===== src/rtl/cascade_counter.sv =====
`default_nettype none
// ============================================================================
//  Module      : cascade_counter
//  Description : Parametrised multi-digit up/down counter. Each digit counts
//                modulo BASE (BASE=10 gives BCD). Supports synchronous clear,
//                parallel load with per-digit clamping, and wrap or saturate
//                at the limits. Provides a combinational terminal count for
//                chaining, a one-cycle wrap pulse and a sticky overflow flag.
//  Revision    : 1.0 - initial release
// ============================================================================
module cascade_counter #(
    parameter int DIGITS   = 4,
    parameter int BASE     = 10,
    parameter int DIGIT_W  = 4,
    parameter int SATURATE = 0
) (
    input  logic                        clk,
    input  logic                        rst,       // asynchronous, active-low
    input  logic                        en,
    input  logic                        up,
    input  logic                        clr,
    input  logic                        load,
    input  logic [DIGITS*DIGIT_W-1:0]   load_val,
    input  logic                        ovf_clr,
    output logic [DIGITS*DIGIT_W-1:0]   count,
    output logic                        tc,
    output logic                        wrap,
    output logic                        ovf
);

    localparam int                 c_CW   = DIGITS * DIGIT_W;
    // One extra bit so BASE == 2**DIGIT_W is representable for the clamp compare.
    localparam logic [DIGIT_W:0]   c_BASE = (DIGIT_W + 1)'(BASE);
    localparam logic [DIGIT_W-1:0] c_MAXD = DIGIT_W'(BASE - 1);

    // Reject configurations where a digit cannot hold BASE-1.
    generate
        if ((DIGITS < 1) || (BASE < 2) || (DIGIT_W < $clog2(BASE))) begin : g_bad_cfg
            $error("cascade_counter: illegal DIGITS/BASE/DIGIT_W combination");
        end
    endgenerate

    logic [c_CW-1:0]   r_count;
    logic              r_wrap;
    logic              r_ovf;

    logic [DIGITS-1:0] w_is_max;     // digit i equals BASE-1
    logic [DIGITS-1:0] w_is_zero;    // digit i equals 0
    logic [c_CW-1:0]   w_stepped;    // value after one up/down step
    logic [c_CW-1:0]   w_loaded;     // load_val with out-of-range digits clamped
    logic              w_at_term;
    logic              w_step;
    logic              w_event;

    // Per-digit compare, step and clamp logic.
    genvar gi;
    generate
        for (gi = 0; gi < DIGITS; gi = gi + 1) begin : g_digit
            logic [DIGIT_W-1:0] w_d;
            logic [DIGIT_W-1:0] w_ld;
            logic               w_up_en;   // all lower digits at BASE-1
            logic               w_dn_en;   // all lower digits at 0
            logic [DIGIT_W-1:0] w_next;

            assign w_d           = r_count[gi*DIGIT_W +: DIGIT_W];
            assign w_ld          = load_val[gi*DIGIT_W +: DIGIT_W];
            assign w_is_max[gi]  = (w_d == c_MAXD);
            assign w_is_zero[gi] = (w_d == '0);

            if (gi == 0) begin : g_lsd
                assign w_up_en = 1'b1;
                assign w_dn_en = 1'b1;
            end else begin : g_upper
                assign w_up_en = &w_is_max[gi-1:0];
                assign w_dn_en = &w_is_zero[gi-1:0];
            end

            assign w_next = up ? (w_up_en ? (w_is_max[gi]  ? '0     : w_d + 1'b1) : w_d)
                               : (w_dn_en ? (w_is_zero[gi] ? c_MAXD : w_d - 1'b1) : w_d);

            assign w_stepped[gi*DIGIT_W +: DIGIT_W] = w_next;
            assign w_loaded[gi*DIGIT_W +: DIGIT_W]  = ({1'b0, w_ld} >= c_BASE) ? c_MAXD : w_ld;
        end
    endgenerate

    // Terminal value depends on direction; tc ignores clr/load so a chained
    // instance sees the carry as soon as this one sits at its limit.
    assign w_at_term = up ? (&w_is_max) : (&w_is_zero);
    assign tc        = en & w_at_term;
    // An event only happens when the enable step is actually taken.
    assign w_step    = en & ~clr & ~load;
    assign w_event   = w_step & w_at_term;

    // Count register: clear beats load beats enable; saturate mode holds at the limit.
    always_ff @(posedge clk or negedge rst) begin
        if (!rst) begin
            r_count <= '0;
        end else if (clr) begin
            r_count <= '0;
        end else if (load) begin
            r_count <= w_loaded;
        end else if (en) begin
            if (!((SATURATE != 0) && w_at_term)) begin
                r_count <= w_stepped;
            end
        end
    end

    // Wrap pulse: high for the cycle after each wrap/saturation event.
    always_ff @(posedge clk or negedge rst) begin
        if (!rst) begin
            r_wrap <= 1'b0;
        end else begin
            r_wrap <= w_event;
        end
    end

    // Sticky overflow: a new event wins over a simultaneous clear request.
    always_ff @(posedge clk or negedge rst) begin
        if (!rst) begin
            r_ovf <= 1'b0;
        end else begin
            r_ovf <= w_event | (r_ovf & ~ovf_clr);
        end
    end

    assign count = r_count;
    assign wrap  = r_wrap;
    assign ovf   = r_ovf;

endmodule
`default_nettype wire


===== config.mk =====
export PLATFORM = ihp-sg13g2
export DESIGN_NAME = cascade_counter
export DESIGN_NICKNAME = d
export VERILOG_FILES = /design/src/rtl/cascade_counter.sv
export SDC_FILE = /design/constraint.sdc
export NUM_CORES = 1
export LEC_CHECK = 0
export ABC_AREA = 1
export BUFFER_PORTS_ARGS = -buffer_cell sg13g2_buf_2
export CAP_MARGIN = 15
export CORE_MARGIN = 35
export CORE_UTILIZATION = 50
export CTS_BUF_LIST = sg13g2_buf_16
export DETAILED_ROUTE_END_ITERATION = 7
export GPL_TIMING_DRIVEN = 0
export MAX_ROUTING_LAYER = Metal4
export PLACE_DENSITY = 0.86
export SETUP_SLACK_MARGIN = 0.3
export SLEW_MARGIN = 10
export SYNTH_ARGS = -nofsm -noshare
export SYNTH_HDL_FRONTEND = slang
export SYNTH_SLANG_ARGS = --single-unit

===== constraint.sdc =====
create_clock -name clk -period 2.6 [get_ports clk]
set_input_delay 0.26 -clock clk [delete_from_list [all_inputs] [get_ports clk]]
set_output_delay 0.26 -clock clk [all_outputs]
set_load 0.02 [all_outputs]

==> impl_metrics.toml, run 1 <==
[die]
core_area_um2 = 5450
die_area_um2 = 21400
die_h_um = 146
die_w_um = 146
num_rows = 19
start_util_pct = 53.2
tap_cells = 0
io_pins = 42

[setup_path]
rr_startpoint = "count[8]"
cp-end-kind = "output pin"
path_max_fanout = 8
required_ns = 2.34
cp_top_family = "buffers and inverters"
critPathArrivalTime_ns = 1.34
crit_path_max_incr_delay_ns = 0.17
critPathLaunchType = "input port"
path_class = "in -> out"
cp_num_buf_inv = 6
cp_slowest_cell = "buf_1"
critPathLaunch = "up"
crit_chain = "buf_8 -> buf_1 -> inv_1 -> buf_8 -> buf_1 -> nor2_1 -> nand3b_1 -> a21oi_1 -> buf_2"

[timing]
min_period_over_period_pct = 61.3
relSlewSlack_pct = 90.2
finalHoldViolations = 0
final.setup_skew_ns = 0.00158
setup-tns-final_ns = 0
worst_slew_pin_slew_ns = 0.247
fin_ws_ns = 1.00
setup_viol = 0
period_needed_ns = 1.60
drv_slew = 0
rsz0062_at_grt = "false"
drv_fanout = 0
max_clock_freq_mhz = 627

[placed_design]
place_congestion = 0.636
io_buffers = 39
pre_cts_ws_ns = 1.03
dp_hpwl_um = 5820
placed_cells = 302

[cts]
cts.clk_slew.worst_paths_ns = 0.02
cts_tree = "done"
clock_latency_ns = 0.13
htree_levels = 2
cts_buffer_depth = 2
cts_setup_buffers = 0
holdBufCountCts = 0
cts.repair.resized = 0
cts_num_sinks = 18
cts_inserted_buffers = 5
clockRootBuffer = "buf_16"

[grt]
grt_pass1_wl_um = 11100
grt_start_max_net_pins = 9
grt_overflow = 0
grt_pass1_vias = 1721
antenna_found_initial = 0
grt_util_all_layers_pct = 6.27

[min_path]
min_from = "ovf"
hold_class = "reg -> reg"

[flow_run]
cap_violations = 0

[detailed_routing]
post_drt_wl_per_cell_um = 23.5
via_count = 1763
first_iter_violations = 118
drt_first_pass_iters = 4
drc_errors = 0
viasPerCell = 5.71
ant_nets = 0
drt-total-wl_um = 7270

[synth]
ys_seq_area_share_pct = 30.4
synth_cell_types = 23
synth_nets = 279
synth_seq_cells = 18
syn_area_um2 = 2900
yosysWarnings = 1
avgSynthCellArea_um2 = 11.3
synth_cells = 256

[pwr]
peakVddDrop_mv = 3.48
p_leak_nw = 135
total_power_mw = 1.05
p_per_area_nw_per_um2 = 296

[cells_and_area]
final_common_cell = "nand2_1"
instances_no_fill = 309
drive_above_1_share_pct = 20.7
nNetsFinal = 332
area_growth_pct = 22.2
fin_util_pct = 65.0
antenna_cells = 0
most-common-layout-cells = "nand2_1 (74), buf_2 (39), inv_1 (27), nor2_1 (27), nand3_1 (27)"

[outcome]
status = "complete, no violations"
worst register-to-register path: stages (launching register included):
cell and delay, ns:
dfrbpq_1 0.23, nor2_2 0.14, nand3_1 0.18, nor2_2 0.12
nand3_1 0.13, nand2_1 0.05, nand3_1 0.10, nand2_1 0.06
per-layer routing:
layer / global-route usage [%] / vias up / wire length, um
Metal5: - / - / 0
Metal4: 0 / 0 / 187
Metal3: 6.90 / 40 / 3040
Metal2: 11.7 / 782 / 4050
Metal1: - / 941 / -
Yosys cell counts, drive strengths merged:
cell type	n	area, um^2
nand2	81	613
nor2	32	250
inv	28	161
nand3	27	245
a21oi	18	169
dfrbpq	18	882
o21ai	13	118
xnor2	9	131
nand2b	8	72.6
nor2b	7	63.5
buf	4	68.9
nor3	4	43.5
nand3b	3	38.1
a22oi	2	21.7
nand4	2	21.8
cells by family (layout without fill, tap and decap cells):
| family | Yosys count | count (layout) | synth area share, % |
|---|---|---|---|
| DFF | 18 | 18 | 30.4 |
| and+or+nand+nor | 164 | 164 | 46.5 |
| buffers and inverters | 32 | 85 | 7.95 |
| AOI/OAI and AO/OA | 33 | 33 | 10.6 |
| xor gates and xnor gates | 9 | 9 | 4.51 |
power by group:
group | internal, mW | switching, mW
Sequential | 0.413 | 0.0315
Clock | 0.282 | 0.0971
Combinational | 0.0908 | 0.134
Total | 0.786 | 0.263
per-stage QoR:
step	area [um^2]	hold WS, ns
2_1_floorplan	2900	0.330
3_3_place_gp	3250	0.288
3_5_place_dp	3300	0.309
4_1_cts	3540	0.317
5_1_grt	3540	0.324
6_report	3540	0.309
state kept, by name, summed over array words and instances (netlist names):
register	count
count	16
ovf	1
wrap	1
path summary, 6_finish.rpt:
kind	end	cells after the start	slack, ns
worst min-delay path	ovf	2	0.31
worst max-delay path	tc	9	1.00
worst max register to register	ovf	7	1.46
min in group asynchronous	count[8]	1	0.33
worst min register to register	ovf	2	0.31
max in group asynchronous	count[7]	2	1.95
area by class of cell:
type                       count  area (um^2)
inverter                      28          161
clock buffer                   5          227
sequential                    18          882
multi-input combinational    206         1790
clock inverter                 2         10.9
buffer                         4         68.9
timing repair buffer          46          405
fill                         316         1910
Power figures use the tool's default switching activity.
==> inputs of run 2 (changes only) <==
- PLACE_DENSITY: 0.86 -> 0.89
- clock period: 2.6 -> 1.37 ns (I/O delays scaled with it)
==> impl_metrics.toml, run 2 (same netlist as run 1, synthesis figures left out) <==
[placed_design]
place_congestion = 0.645
placed_cell_area_um2 = 3300
dp_hpwl_um = 5730
io_buffers = 39
placed_cells = 302
pre_cts_ws_ns = 0.0313

[die]
die_w_um = 146
die_area_um2 = 21400
num_rows = 19
io_pins = 42
tap_cells = 0
die_h_um = 146
core_area_um2 = 5450
start_util_pct = 53.2

[grt]
gr-max-usage-layer = "Metal2"
grt_overflow = 0
antenna_found_initial = 0
grt_pass1_wl_um = 11400
grt_util_metal4_pct = 0
grt_start_max_net_pins = 9
grtUsagemetal2_pct = 12.0
grt_pass1_vias = 1791
grt_util_all_layers_pct = 6.45
grt_use_metal3_pct = 7.16

[pwr]
p_leak_nw = 124
peakVddDrop_mv = 5.49
total_power_mw = 2.11
p_per_area_nw_per_um2 = 529

[timing]
setup-tns-final_ns = 0
min_period_over_period_pct = 83.6
whs_ns = 0.204
drv_fanout = 0
max_clock_freq_mhz = 873
period_needed_ns = 1.15
drv_slew = 0
final.setup_skew_ns = 0.00190
relSlewSlack_pct = 90.5
setup_viol = 0
finalHoldViolations = 0
rsz0062_at_grt = "true"
worst_slew_pin_slew_ns = 0.239
fin_ws_ns = 0.224

[cts]
htree_levels = 2
cts_num_sinks = 18
holdBufCountCts = 0
clockRootBuffer = "buf_16"
cts.clk_slew.worst_paths_ns = 0.02
cts_tree = "done"
clock_latency_ns = 0.13
cts_buffer_depth = 2
cts_inserted_buffers = 5

[cells_and_area]
instances_no_fill = 347
drive_above_1_share_pct = 32.0
area_growth_pct = 37.7
largest_register_ffs = 16
fin_util_pct = 73.3
design_area_um2 = 3990
nNetsFinal = 370
multi_input_area_um2 = 1890
fillers = 248
seqCellArea_um2 = 905
most-common-layout-cells = "nand2_1 (58), buf_2 (41), buf_1 (40), nand3_1 (27), inv_1 (24)"
antenna_cells = 0
final_common_cell = "nand2_1"

[min_path]
hold_class = "in -> reg"

[detailed_routing]
ant_nets = 0
post_drt_wl_per_cell_um = 23.0
drt_first_pass_iters = 4
viasPerCell = 5.67
via_count = 1968
drt-total-wl_um = 8000
first_iter_violations = 157
drc_errors = 0

[setup_path]
required_ns = 1.23
critPathLaunchType = "input port"
cp-end-kind = "output pin"
cp_slowest_cell = "nand3b_1"
cp_top_family = "buffers and inverters"
crit_path_max_incr_delay_ns = 0.16
r2r_slack_ns = 0.25
crit_chain = "buf_8 -> buf_4 -> inv_2 -> buf_8 -> buf_4 -> nor2_2 -> nand3b_1 -> a21oi_2 -> buf_4"
path_class = "in -> out"
critPathArrivalTime_ns = 1.01
path_max_fanout = 8
cp_num_buf_inv = 6
crit_top_cell = "buf_4"

[flow_run]
cap_violations = 0

[outcome]
status = "complete, no violations"
## run 2: cell types whose count changed in the layout (fill, tap and decap cells not counted), sizes merged
cell / before / now
buf: 55 / 93
## run 2: final timing paths
check,startpoint,to,cells after the start
worst min register to register,ovf,ovf,2
worst min-delay path,ovf_clr,ovf,3
worst max-delay path,up,tc,9
max in group asynchronous,rst,count[7],2
min in group asynchronous,rst,count[8],1
worst max register to register,count[2],ovf,9
## run 2: area by class of cell
type | count | area share, %
Multi-Input combinational cell | 206 | 47.2
Sequential cell | 18 | 22.7
Timing Repair Buffer | 84 | 18.1
Clock buffer | 5 | 5.68
Inverter | 28 | 4.36
Buffer | 4 | 1.73
Clock inverter | 2 | 0.273
## run 2: tightest hold or removal path, delay by kind of cell
kind | cells | cell delay (ns)
AND/OR/NAND/NOR | 2 | 0.10
buffers and inverters | 1 | 0.06
## run 2: timing repair
| item | CTS | global route |
|---|---|---|
| pin swaps | 13 | 21 |
| gates resized for setup | 23 | 31 |
| setup buffers | 27 | 11 |
| setup endpoints to repair | 10 | 16 |
## run 2: power by group
part | internal (mW) | switching, mW | total, mW
Combinational | 0.236 | 0.314 | 0.550
Clock | 0.535 | 0.186 | 0.721
Sequential | 0.796 | 0.0456 | 0.842
Total | 1.57 | 0.545 | 2.11
## run 2: per-layer routing
metal	part of all wire (%)	vias up	wire [um]
Metal1	-	1013	-
Metal2	53	849	4200
Metal3	40	106	3230
Metal4	7.2	0	572
Metal5	0	-	0
==> inputs of run 3 (changes only) <==
- clock period: 1.37 -> 0.9 ns (I/O delays scaled with it)
==> impl_metrics.toml, run 3 (same netlist as run 1, synthesis figures left out) <==
[die]
tap_cells = 0
io_pins = 42
num_rows = 19
die_area_um2 = 21400
die_w_um = 146
core_area_um2 = 5450
die_h_um = 146
start_util_pct = 53.2

[cts]
clock_latency_ns = 0.13
cts_buffer_depth = 2
cts_inserted_buffers = 5
cts_num_sinks = 18
cts_tree = "done"
htree_levels = 2
clockRootBuffer = "buf_16"
holdBufCountCts = 0
cts.clk_slew.worst_paths_ns = 0.02

[timing]
period_needed_ns = 1.05
relSlewSlack_pct = 91.2
rsz0062_at_grt = "true"
finalHoldViolations = 0
drv_fanout = 0
min_period_over_period_pct = 116
fin_ws_ns = -0.146
max_clock_freq_mhz = 956
drv_slew = 0
final.setup_skew_ns = 0.000878
setup_viol = 18
worst_slew_pin_slew_ns = 0.221

[cells_and_area]
final_common_cell = "nand2_1"
fillers = 201
nNetsFinal = 384
drive_above_1_share_pct = 41.2
largest_register_ffs = 16
antenna_cells = 0
fin_util_pct = 85.2
area_growth_pct = 60.1
most-common-layout-cells = "nand2_1 (52), buf_2 (39), buf_1 (36), nand2_2 (29), nand3_1 (27)"

[detailed_routing]
post_drt_wl_per_cell_um = 24.9
via_count = 2100
ant_nets = 0
drt_first_pass_iters = 4
first_iter_violations = 150
viasPerCell = 5.80
drt-total-wl_um = 9010
drc_errors = 0

[setup_path]
critPathArrivalTime_ns = 1.04
path_class = "reg -> reg"
critPathLaunchType = "flip-flop"
reg2reg_depth = 10
cp-end-kind = "flip-flop"
required_ns = 0.90
r2r_slack_ns = -0.15
path_max_fanout = 3

[pwr]
p_per_area_nw_per_um2 = 764
p_leak_nw = 102
peakVddDrop_mv = 6.21

[min_path]
hold_depth = 3
hold_class = "in -> reg"

[flow_run]
cap_violations = 0

[grt]
grt_start_max_net_pins = 9
grt_util_all_layers_pct = 7.10
grt_overflow = 0
antenna_found_initial = 0
grt_pass1_wl_um = 12700
grt_pass1_vias = 1980

[placed_design]
dp_hpwl_um = 5830
place_congestion = 0.687
io_buffers = 39
pre_cts_ws_ns = -0.379

[outcome]
status = "finished with violations"
violations = "setup timing"
## run 3: worst paths after layout
path / from / endpoint
setup / recovery: count[2] / count[3]
hold / removal: en / wrap
setup reg to reg: count[2] / count[3]
hold reg to reg: ovf / ovf
max in group asynchronous: rst / count[3]
min in group asynchronous: rst / count[9]
## run 3: worst max-delay path: stages (launching register included)
cell	delay, ns
dfrbpq_2	0.20
nor3_2	0.12
buf_1	0.10
buf_1	0.07
buf_1	0.07
buf_1	0.07
xnor2_1	0.08
nand2_1	0.06
nand3_1	0.04
nand2_1	0.05
o21ai_1	0.05
## run 3: final cells by class
class	instances	area (um^2)	area share, %
Clock buffer	5	227	4.89
Sequential cell	18	911	19.6
Timing Repair Buffer	98	1260	27.2
Multi-Input combinational cell	206	1940	41.8
Inverter	28	185	3.99
Buffer	4	99.8	2.15
Clock inverter	3	16.3	0.352
## run 3: per-stage QoR
| stage | area [um^2] | cells | setup TNS (ns) | hold WS [ns] | power [mW] |
|---|---|---|---|---|---|
| 2_1_floorplan | 2980 | 256 | -0.325 | 0.187 | 1.74 |
| 3_3_place_gp | 3340 | 295 | -1.39 | 0.277 | 1.93 |
| 3_5_place_dp | 3400 | 303 | -5.03 | 0.282 | 1.96 |
| 4_1_cts | 4330 | 352 | -0.933 | 0.134 | 3.36 |
| 5_1_grt | 4640 | 362 | -2.85 | 0.142 | 3.68 |
| 6_report | 4640 | 362 | -1.69 | 0.152 | 3.54 |
## run 3: timing repair
item | in CTS | in global routing
gates resized for setup | 68 | 34
pin swaps | 21 | 17
setup endpoints to repair | 25 | 44
setup buffers | 41 | 10
## run 3: where the power goes
part / internal, mW / total (mW) / switching (mW)
registers: 1.22 / 1.30 / 0.0818
logic: 0.590 / 1.14 / 0.546
clock network: 0.818 / 1.11 / 0.292
total: 2.62 / 3.54 / 0.920
## run 3: routing by layer
metal	routed length [um]	track usage, %	part of all wire, %
Metal2	4340	11.6	48
Metal3	4190	9.16	46
Metal4	486	0.0204	5.4
Metal5	0	-	0
